## config.mk

```make
export PLATFORM = ihp-sg13g2
export DESIGN_NAME = modport_en_receiver_flat
export DESIGN_NICKNAME = d
export VERILOG_FILES = /design/src/rtl/modport_en_receiver_if.sv /design/src/rtl/modport_en_receiver.sv /design/src/flat_wrapper.sv
export SDC_FILE = /design/constraint.sdc
export NUM_CORES = 1
export LEC_CHECK = 0
export ABC_AREA = 1
export BUFFER_PORTS_ARGS = -buffer_cell sg13g2_buf_2
export CORE_AREA = 22 22 85 88
export DETAILED_ROUTE_END_ITERATION = 8
export DIE_AREA = 0 0 107 110
export GPL_ROUTABILITY_DRIVEN = 1
export PLACE_DENSITY = 0.77
export SKIP_LAST_GASP = 1
export SYNTH_ARGS = -nofsm -noshare
export SYNTH_HDL_FRONTEND = slang
export SYNTH_SLANG_ARGS = --single-unit
```

## constraint.sdc

```tcl
create_clock -name i_clk -period 3.59 [get_ports i_clk]
set_input_delay 0 -clock i_clk [delete_from_list [all_inputs] [get_ports i_clk]]
set_output_delay 0 -clock i_clk [all_outputs]
set_load 0.01 [all_outputs]
```

## src/rtl/modport_en_receiver_if.sv

```systemverilog
// Interface66: single-wire enable protocol; the driver uses `port`, consumers use `mon`.
interface Interface66;
    logic en;

    modport port (output en);
    modport mon  (input  en);
endinterface

```

## src/rtl/modport_en_receiver.sv

```systemverilog
// Consumer of the Interface66 enable: counts rising edges of en and hands them downstream over valid/ready.
// Optional stuck-high watchdog is built in when MODPORT_EN_RECEIVER_TIMEOUT_EN is defined.
module modport_en_receiver #(
    parameter int unsigned WIDTH       = 4,
    parameter int unsigned TOTAL_WIDTH = 16,
    parameter int unsigned TIMEOUT     = 8
) (
    input  logic                   i_clk,
    input  logic                   i_rst_n,
    Interface66.mon                a,
    input  logic                   i_ready,
    output logic                   o_valid,
    output logic [WIDTH-1:0]       o_pending,
    input  logic                   i_clear,
    output logic                   o_overflow,
    output logic [TOTAL_WIDTH-1:0] o_total,
    output logic                   o_stuck
);

    typedef enum logic [1:0] {
        S_IDLE   = 2'd0,
        S_ACTIVE = 2'd1,
        S_STUCK  = 2'd2
    } state_t;

    logic                   en_q;
    logic                   evt;
    logic                   pop;
    logic                   ovf_set;
    logic [WIDTH-1:0]       pend_q, pend_d;
    logic                   ovf_q, ovf_d;
    logic [TOTAL_WIDTH-1:0] total_q, total_d;
    state_t                 state_q;

    assign evt = a.en & ~en_q;
    assign pop = o_valid & i_ready;

    always_comb begin
        pend_d  = pend_q;
        ovf_set = 1'b0;
        unique case ({evt, pop})
            2'b10: begin
                if (&pend_q) ovf_set = 1'b1;
                else         pend_d  = pend_q + 1'b1;
            end
            2'b01:   pend_d = pend_q - 1'b1;
            default: pend_d = pend_q;
        endcase
    end

    // Clear wins over a same-cycle set; a coincident event still counts as the first one.
    always_comb begin
        ovf_d   = i_clear ? 1'b0 : (ovf_q | ovf_set);
        total_d = i_clear ? {{(TOTAL_WIDTH-1){1'b0}}, evt}
                          : total_q + {{(TOTAL_WIDTH-1){1'b0}}, evt};
    end

    always_ff @(posedge i_clk or negedge i_rst_n) begin
        if (!i_rst_n) begin
            en_q    <= 1'b0;
            pend_q  <= '0;
            ovf_q   <= 1'b0;
            total_q <= '0;
        end else begin
            en_q    <= a.en;
            pend_q  <= pend_d;
            ovf_q   <= ovf_d;
            total_q <= total_d;
        end
    end

    assign o_pending  = pend_q;
    assign o_valid    = (pend_q != '0);
    assign o_overflow = ovf_q;
    assign o_total    = total_q;

`ifdef MODPORT_EN_RECEIVER_TIMEOUT_EN
    localparam int unsigned RUN_W = $clog2(TIMEOUT + 2);

    logic [RUN_W-1:0] run_q;
    logic             stuck_q;

    // run_q holds the number of high cycles seen so far; it freezes once STUCK is reached.
    always_ff @(posedge i_clk or negedge i_rst_n) begin
        if (!i_rst_n) begin
            state_q <= S_IDLE;
            run_q   <= '0;
            stuck_q <= 1'b0;
        end else begin
            if (i_clear) stuck_q <= 1'b0;
            unique case (state_q)
                S_IDLE: begin
                    if (evt) begin
                        run_q <= RUN_W'(1);
                        if (TIMEOUT == 0) begin
                            state_q <= S_STUCK;
                            if (!i_clear) stuck_q <= 1'b1;
                        end else begin
                            state_q <= S_ACTIVE;
                        end
                    end
                end
                S_ACTIVE: begin
                    if (!a.en) begin
                        state_q <= S_IDLE;
                        run_q   <= '0;
                    end else begin
                        run_q <= run_q + 1'b1;
                        if (run_q >= RUN_W'(TIMEOUT)) begin
                            state_q <= S_STUCK;
                            if (!i_clear) stuck_q <= 1'b1;
                        end
                    end
                end
                S_STUCK: begin
                    if (!a.en) begin
                        state_q <= S_IDLE;
                        run_q   <= '0;
                    end
                end
                default: begin
                    state_q <= S_IDLE;
                    run_q   <= '0;
                end
            endcase
        end
    end

    assign o_stuck = stuck_q;
`else
    always_ff @(posedge i_clk or negedge i_rst_n) begin
        if (!i_rst_n) begin
            state_q <= S_IDLE;
        end else begin
            unique case (state_q)
                S_IDLE:   if (evt)   state_q <= S_ACTIVE;
                S_ACTIVE: if (!a.en) state_q <= S_IDLE;
                default:             state_q <= S_IDLE;
            endcase
        end
    end

    assign o_stuck = 1'b0;
`endif

endmodule

```

## src/flat_wrapper.sv

```systemverilog
// flat-port wrapper written by rule: the top's interface ports become plain ports
module modport_en_receiver_flat 
#(
    parameter int unsigned WIDTH       = 4,
    parameter int unsigned TOTAL_WIDTH = 16,
    parameter int unsigned TIMEOUT     = 8
)
  (i_clk, i_rst_n, i_ready, o_valid, o_pending, i_clear, o_overflow, o_total, o_stuck, a_en);
  Interface66 a_i ();
  input  logic i_clk;
  input  logic i_rst_n;
  input  logic i_ready;
  output logic o_valid;
  output logic [WIDTH-1:0] o_pending;
  input  logic i_clear;
  output logic o_overflow;
  output logic [TOTAL_WIDTH-1:0] o_total;
  output logic o_stuck;
  input wire logic [$bits(a_i.en)-1:0] a_en;
  assign a_i.en = a_en;
  modport_en_receiver #(.WIDTH(WIDTH), .TOTAL_WIDTH(TOTAL_WIDTH), .TIMEOUT(TIMEOUT)) u_core (.i_clk(i_clk), .i_rst_n(i_rst_n), .a(a_i), .i_ready(i_ready), .o_valid(o_valid), .o_pending(o_pending), .i_clear(i_clear), .o_overflow(o_overflow), .o_total(o_total), .o_stuck(o_stuck));
endmodule
```

==> reports/metrics.cfg, run 1 <==
[status]
outcome = completed

[clocking]
post_cts_resized = 0
cts.htree.levels = 2
insertion_delay_ns = 0.20
path_clk_slew_ns = 0.06
cts_inserted_buffers = 5
cts_sinks = 22
cts_setup_buffers = 0
cts_tree = done
cts-root-buf = buf_2
clock_path_buffers = 2
postCtsHoldBufs = 2

[floorplanning]
num_tap_cells = 0
io-pin-count = 28
die_height_um = 110
fp.dieArea_um2 = 11800
num_rows = 17
core_um2 = 4040
die_w_um = 107
start_util_pct = 46.5

[layout]
syn_to_final_growth_pct = 17.7
fin_nets = 160
mostFrequentLayoutCell = buf_2
final_cell_mix = buf_2, dfrbpq_1, nor2_1
seq_area_um2 = 1080
antenna_cells = 0
multi_input_comb_area_um2 = 671
fin_area_um2 = 2210
fillers = 217
drive_gt1_share_pct = 23.9

[route]
dr.first_iter.drc_count = 27
drc_errors = 0
postRouteAntennaNets = 0
dr.pass1.iters = 4
vias = 839
wl_mm = 3.35
viasPerCell = 5.41
post_drt_wl_per_cell_um = 21.6

[sta]
final-hold-violation-count = 0
fin_crit_sh_pct = 46.5
worst_pin_slew_ns = 0.229
fmax_mhz = 599
drv_fanout = 0
slew_violations = 0
fin_skew_ns = 0.00348
setup_tns_ns = 0
rsz0062_at_grt = no
min_period_ns = 1.67
setup_viol = 0
relSlewSlack_pct = 90.9

[placed_design]
port_buffers = 26
hpwlAfterDp_mm = 2.64
routabilityCongestion = 0.477
placed_area_um2 = 2120

[yosys]
post_synth_num_cell_types = 19
synth_xor_xnor_area_share_pct = 2.32
synth_comb_area_leader = simple AND/OR/NAND/NOR gates
synthSimpleGateAreaFrac_pct = 28.4
syn_nets = 124
seq_area_frac_synth_pct = 57.3
yosysWarnings = 1
synthesis.area_um2 = 1880
synth_compound_area_share_pct = 5.02
syn_inst = 119
ys_seq_elements = 22
synthMuxAreaShare_pct = 0
synth.avg_cell_area_um2 = 15.8

[worst_hold_path]
worstHoldPathType = input port to async pin

[worst_setup_path]
crit_type = input port to flop
startpoint_type = input port
crit_path_max_fanout = 5
endpoint_kind = flop
critical_path_required_ns = 3.67
cp.arrival_ns = 1.75

[grt]
gr-max-usage-layer = Metal2
grt_max_degree = 9
grt_pass1_wl_mm = 5.28
use_metal3_pct = 6.53
grt_pass1_vias = 839
overflow = 0
grtUsagemetal2_pct = 11.3
grt_usage_pct = 4.32
grt.metal4_usage_pct = 0
antenna_found_initial = 0

[power]
p_per_area_nw_per_um2 = 244
power.total_mw = 0.539
ir_worst_vdd_mv = 1.57
p_leak_nw = 126

[flow_run]
drv_cap = 0

## through the flow
stage | utilization [%] | setup WS [ns] | hold slack, ns | cells
floorplan | - | 2.12 | 0.0322 | 119
global placement | 52.5 | 2.06 | 0.110 | 146
detailed placement | 52.5 | 1.96 | 0.114 | 146
CTS | 54.7 | 1.94 | 0.0303 | 155
global route | 54.7 | 1.74 | 0.0164 | 155
finish | 54.7 | 1.92 | 0.0368 | 155
## kinds of logic (layout without fill, tap and decap cells)
kind of cell	Yosys count	in the layout
xor gates and xnor gates	3	3
and+or+nand+nor	62	62
other	1	1
AOI/OAI and AO/OA	10	10
DFF	22	22
buffers and inverters	21	57
## critical path: stages
cell and delay, ns:
dlygate4sd3_1 0.35, buf_2 0.09, nand3_1 0.13, nor3_2 0.15
nand4_1 0.20, nor3_2 0.16, nand4_1 0.20, nor3_2 0.17
nand3_1 0.15, nand2b_2 0.05, nor2b_2 0.10
## power breakdown
group          total, mW  switching (mW)  internal (mW)
combinational     0.0806          0.0469         0.0338
sequential         0.378          0.0150          0.363
clock             0.0799          0.0504         0.0295
## path summary, 6_finish.rpt
kind | startpoint | to | slack (ns) | cells past startpoint
min in group i_clk | i_ready | u_core.o_overflow | 0.07 | 4
worst max-delay path | a_en | u_core.o_total[15] | 1.92 | 11
max in group asynchronous | i_rst_n | u_core.o_total[13] | 3.25 | 2
worst max register to register | u_core.o_total[0] | u_core.o_total[15] | 1.93 | 9
worst min register to register | u_core.o_overflow | u_core.o_overflow | 0.30 | 2
worst min-delay path | i_rst_n | u_core.o_total[2] | 0.04 | 1
## sequential cells by signal (all words and copies together) (netlist names)
signal and flops:
u_core.o_overflow 1, u_core.o_total 16, u_core.o_pending 4, u_core.en_q 1
## routing by layer
metal   vias to the layer above  wire (um)
Metal2                      364       1920
Metal1                      467          -
Metal3                        8       1380
Metal5                        -          0
Metal4                        0         47
## cell usage after synthesis (all sizes together)
cell / n / area [um2]
dfrbpq: 22 / 1080
nor2: 21 / 152
inv: 19 / 109
nor3: 17 / 176
nand2: 15 / 109
o21ai: 5 / 45.4
a21oi: 3 / 27.2
nand3: 3 / 27.2
nand4: 3 / 32.7
a22oi: 2 / 21.7
buf: 2 / 14.5
xor2: 2 / 29.0
and2: 1 / 9.07
nand2b: 1 / 14.5
nor2b: 1 / 12.7
tielo: 1 / 7.26
xnor2: 1 / 14.5
## final cells by class
class | count | area share [%]
repair buffers | 31 | 13.1
clock buffers | 5 | 2.05
flip-flops and latches | 22 | 48.7
tie cells | 1 | 0.328
inverters | 19 | 4.92
multi-input cells | 75 | 30.4
clock inverters | 2 | 0.492
(Power assumes the default switching activity.)
==> run 2: changes to the inputs <==
- CORE_AREA: 22 22 85 88 -> default
- CORE_MARGIN: default -> 22
- CORE_UTILIZATION: default -> 47
- DIE_AREA: 0 0 107 110 -> default
- PLACE_DENSITY: 0.77 -> 0.79
- clock period: 3.59 -> 1.44 ns (I/O delays scaled with it)
==> run 2 against run 1 <==
Compared with the run above: routed wire length increased by 4.2%; clock skew rose by 0.011 ns; total power increased to 2.5 times the previous value; global-route usage rose by 0.37 points; combinational power grew to 2.6 times the previous value.
==> reports/metrics.cfg, run 2 (same netlist as run 1, synthesis figures left out) <==
[route]
drc_errors = 0
wl_mm = 3.49
dr.pass1.iters = 4
viasPerCell = 5.46
post_drt_wl_per_cell_um = 21.0
postRouteAntennaNets = 0
dr.first_iter.drc_count = 60
vias = 907

[floorplanning]
num_rows = 16
fp.dieArea_um2 = 11500
core_um2 = 3800
start_util_pct = 49.4
io-pin-count = 28
die_height_um = 107
die_w_um = 107
num_tap_cells = 0

[worst_setup_path]
ff2ff_setup_slack_ns = 0.02
cp.arrival_ns = 1.50
critical_path_required_ns = 1.52
critical_path.most_common_cell = nor3_2
cp_num_buf_inv = 1
endpoint_kind = flop
startpoint_type = flop
crit_type = flop to flop
crit_path_max_fanout = 4
slowest_stage = dfrbpq_2
crit_chain = inv_4 -> nand3_1 -> nor3_2 -> nand4_1 -> nor3_2 -> nand4_1 -> nor3_2 -> nand3_1 -> nand2b_2 -> nor2b_2
critPathTopFamily = simple AND/OR/NAND/NOR gates
slowest_delay_ns = 0.20

[clocking]
cts_inserted_buffers = 5
clock_path_buffers = 2
cts.htree.levels = 2
insertion_delay_ns = 0.20
cts_sinks = 22
cts-root-buf = buf_2
cts_tree = done
path_clk_slew_ns = 0.06

[grt]
grt.metal4_usage_pct = 0
grt_max_degree = 9
grt_pass1_wl_mm = 5.64
grt_pass1_vias = 968
gr-max-usage-layer = Metal2
grt_usage_pct = 4.69
overflow = 0
use_metal3_pct = 7.12
grtUsagemetal2_pct = 12.3
antenna_found_initial = 0

[layout]
largest_reg_flops = 16
fillers = 206
mostFrequentLayoutCell = buf_2
syn_to_final_growth_pct = 23.2
multi_input_comb_area_um2 = 682
fin_area_um2 = 2320
drive_gt1_share_pct = 24.7
antenna_cells = 0
fin_nets = 171
final_cell_mix = buf_2, inv_1, nor2_1, dfrbpq_1, nand2_1
seq_area_um2 = 1080

[power]
swShare_pct = 21.0
power_switching_mw = 0.284
p_per_area_nw_per_um2 = 584
seq_power_share_pct = 69.7
combPwrFrac_pct = 15.4
p_int_mw = 1.07
clockPowerShare_pct = 14.9
ir_worst_vdd_mv = 3.74
p_leak_nw = 104
power.total_mw = 1.35

[sta]
fin_skew_ns = 0.0148
worst_pin_slew_ns = 0.242
final-hold-violation-count = 0
fin_hold_ws_ns = 0.0229
slew_violations = 0
rsz0062_at_grt = yes
fmax_mhz = 706
setup_viol = 0
relSlewSlack_pct = 90.3
fin_crit_sh_pct = 98.4
min_period_ns = 1.42
fin_ws_ns = 0.0231
drv_fanout = 0

[flow_run]
drv_cap = 0

[placed_design]
placed_area_um2 = 2160
routabilityCongestion = 0.496
port_buffers = 26
pre_cts_ws_ns = 0.0135
hpwlAfterDp_mm = 2.78

[worst_hold_path]
worstHoldPathType = input port to flop

[status]
outcome = completed

==> run 2: cell count changes in the layout (fill, tap and decap cells not counted), sizes merged <==
cell and delta:
dlygate4sd3 +1, buf +10
==> run 2: routing by layer <==
layer | up-vias | wire length [um]
Metal5 | - | 0
Metal4 | 0 | 87
Metal1 | 489 | -
Metal3 | 18 | 1520
Metal2 | 400 | 1880
==> run 2: cell type report <==
type,instances,share of cell area [%]
clock buffer,5,1.96
clock inverter,2,0.470
inverter,19,4.70
multi-input combinational,75,29.5
sequential,22,46.7
tie,1,0.313
timing repair buffer,42,16.4
==> run 2: power by group through the flow <==
stage                     registers, mW  clock network, mW  logic [mW]
after floorplan                   0.966                  0      0.0982
after global placement            0.953                  0       0.195
after detailed placement          0.957                  0       0.203
after CTS                         0.939              0.206       0.210
after global routing              0.945              0.228       0.237
final                             0.941              0.202       0.208
==> run 2: path summary, 6_finish.rpt <==
path,from,end,cells past startpoint
hold reg to reg,u_core.o_overflow,u_core.o_overflow,2
hold / removal,a_en,u_core.o_total[0],3
setup / recovery,u_core.en_q,u_core.o_total[15],10
min in group asynchronous,i_rst_n,u_core.o_pending[2],2
setup reg to reg,u_core.en_q,u_core.o_total[15],10
max in group asynchronous,i_rst_n,u_core.o_total[6],3
==> run 2: worst register-to-register path, stage by stage, from the launching register on <==
cell and delay, ns:
dfrbpq_2 0.20, inv_4 0.02, nand3_1 0.10, nor3_2 0.10, nand4_1 0.18, nor3_2 0.11, nand4_1 0.15, nor3_2 0.15
nand3_1 0.16, nand2b_2 0.05, nor2b_2 0.09
==> run 2: timing repair <==
action                                  4_1_cts  5_1_grt
pin swaps                                     1        5
setup buffers                                 3        3
hold buffers                                  3        0
resized for setup                             0        4
endpoints found under the setup margin        1        5
hold endpoints to repair                      7        0
cloned                                        0        0
==> run 2: per-stage QoR <==
step / util (%) / std cells / TNS (ns)
after floorplan: - / 119 / -0.0271
after global placement: 56.8 / 151 / 0
after detailed placement: 56.8 / 151 / 0
after CTS: 60.1 / 164 / 0
after global routing: 60.9 / 166 / -0.435
final: 60.9 / 166 / 0
==> run 3: changes to the inputs <==
==> constraint.sdc (replaced) <==
create_clock -name i_clk -period 1.44 [get_ports i_clk]
set_input_delay 0.216 -clock i_clk [delete_from_list [all_inputs] [get_ports i_clk]]
set_output_delay 0.216 -clock i_clk [all_outputs]
set_load 0.01 [all_outputs]
==> run 3 against run 2 <==
Compared with the run above: largest power group unchanged; cell area is 1.8% lower; critical path type unchanged; cell count down 0.60%; global-route usage down 0.31 points; largest cell class unchanged; critical endpoint is now u_core.o_total[13].
==> reports/metrics.cfg, run 3 (same netlist as run 1, synthesis figures left out) <==
[sta]
final-hold-violation-count = 0
slew_violations = 0
worst_pin_slew_ns = 0.228
setup_tns_ns = 0
setup_viol = 0
relSlewSlack_pct = 90.9
rsz0062_at_grt = yes
fmax_mhz = 704
min_period_ns = 1.42
drv_fanout = 0
fin_hold_ws_ns = 0.173
fin_skew_ns = 0.00659
fin_crit_sh_pct = 98.7

[layout]
seq_area_um2 = 1080
final_cell_mix = buf_2, dfrbpq_1, inv_1, nor2_1, nand2_1
drive_gt1_share_pct = 24.2
antenna_cells = 0
fillers = 212
multi_input_comb_area_um2 = 675
largest_reg_flops = 16
fin_nets = 170
mostFrequentLayoutCell = buf_2
syn_to_final_growth_pct = 20.9

[worst_setup_path]
critical_path.most_common_cell = nor3_2
startpoint_type = flop
crit_type = flop to flop
slowest_delay_ns = 0.21
cp.arrival_ns = 1.50
critical_path_required_ns = 1.52
cp_num_buf_inv = 3
crit_path_max_fanout = 3
endpoint_kind = flop
critPathTopFamily = simple AND/OR/NAND/NOR gates
crit_chain = inv_4 -> nand3_1 -> nor3_2 -> nand4_1 -> nor3_2 -> nand4_1 -> nor3_2 -> buf_2 -> buf_1 -> o21ai_1 -> nor2_1
slowest_stage = dfrbpq_2

[route]
viasPerCell = 5.33
wl_metal3_mm = 1.42
dr.pass1.iters = 4
drc_errors = 0
dr.first_iter.drc_count = 56
wl_metal4_um = 63
postRouteAntennaNets = 0
wl_mm = 3.40
post_drt_wl_per_cell_um = 20.6
vias = 880
routedLengthmetal2_mm = 1.91

[clocking]
path_clk_slew_ns = 0.07
cts-root-buf = buf_2
clock_path_buffers = 2
cts.htree.levels = 2
cts_tree = done
postCtsHoldBufs = 0
cts_inserted_buffers = 5
insertion_delay_ns = 0.20
cts_sinks = 22

[flow_run]
drv_cap = 0

[power]
p_per_area_nw_per_um2 = 590
p_leak_nw = 104
seq_power_share_pct = 70.1
clockPowerShare_pct = 15.1
swShare_pct = 20.8
combPwrFrac_pct = 14.8
ir_worst_vdd_mv = 5.50
power_switching_mw = 0.279
p_int_mw = 1.06

[placed_design]
routabilityCongestion = 0.493
hpwlAfterDp_mm = 2.69
port_buffers = 26

[status]
outcome = completed

[floorplanning]
num_rows = 16
start_util_pct = 49.4
fp.dieArea_um2 = 11500
die_height_um = 107
io-pin-count = 28
die_w_um = 107
core_um2 = 3800
num_tap_cells = 0

[grt]
grt_max_degree = 9
grt_usage_pct = 4.38
grt_pass1_wl_mm = 5.23
overflow = 0
grt_pass1_vias = 876
antenna_found_initial = 0

[worst_hold_path]
worstHoldPathType = input port to flop

==> run 3: changes by cell type in the layout (fill, tap and decap cells not counted) <==
cell / before / now
nor3_2: 4 / 3
nor3_1: 13 / 14
dlygate4sd3_1: 3 / 0
dfrbpq_1: 20 / 21
buf_1: 13 / 14
buf_2: 31 / 32
dfrbpq_2: 2 / 1
==> run 3: worst register-to-register path, stage delays in order, from the launching register on <==
cell	delay, ns
dfrbpq_2	0.21
inv_4	0.02
nand3_1	0.10
nor3_2	0.11
nand4_1	0.16
nor3_2	0.11
nand4_1	0.15
nor3_2	0.14
buf_2	0.12
buf_1	0.07
o21ai_1	0.05
nor2_1	0.06
==> run 3: timing repair <==
action / in CTS / in global routing
endpoints found under the setup margin: 1 / 4
pin swaps: 2 / 3
gates resized for setup: 0 / 2
setup buffers: 2 / 3
==> run 3: cell type report <==
type                       count  area share (%)
sequential                    22            47.5
multi-input combinational     75            29.7
timing repair buffer          41            15.2
inverter                      19            4.79
clock buffer                   5            2.00
clock inverter                 2           0.479
tie                            1           0.319
==> run 3: path summary, 6_finish.rpt <==
kind                                    from                  end  slack [ns]  cells after the start
max                              u_core.en_q   u_core.o_total[13]        0.02                     11
min reg2reg                u_core.o_overflow    u_core.o_overflow        0.30                      2
max in group asynchronous            i_rst_n    u_core.o_total[5]        0.88                      2
min                                  i_clear    u_core.o_overflow        0.17                      2
min in group asynchronous            i_rst_n  u_core.o_pending[3]        0.25                      1
max reg2reg                      u_core.en_q   u_core.o_total[13]        0.02                     11
==> run 3: power groups by stage <==
stage	combinational [mW]	clock, mW	sequential, mW
after floorplan	0.0982	0	0.966
after global placement	0.195	0	0.952
after detailed placement	0.202	0	0.955
after CTS	0.203	0.208	0.939
after global routing	0.230	0.224	0.945
final	0.199	0.203	0.940
==> run 3: stage by stage <==
| step | total power [mW] | worst slack [ns] | std cells | utilization, % | cell area, um2 |
|---|---|---|---|---|---|
| floorplan | 1.06 | -0.0271 | 119 | - | 1880 |
| global placement | 1.15 | -0.0178 | 153 | 57.2 | 2170 |
| detailed placement | 1.16 | -0.106 | 153 | 57.2 | 2170 |
| CTS | 1.35 | 0.0108 | 162 | 59.1 | 2250 |
| global route | 1.40 | -0.111 | 165 | 59.8 | 2270 |
| finish | 1.34 | 0.0188 | 165 | 59.8 | 2270 |
==> run 3: per-layer routing <==
| metal | vias to the layer above | GRT usage (%) | part of all wire [%] |
|---|---|---|---|
| Metal3 | 14 | 6.50 | 42 |
| Metal1 | 488 | - | - |
| Metal2 | 378 | 11.7 | 56 |
| Metal4 | 0 | 0 | 1.9 |
| Metal5 | - | 0 | 0 |
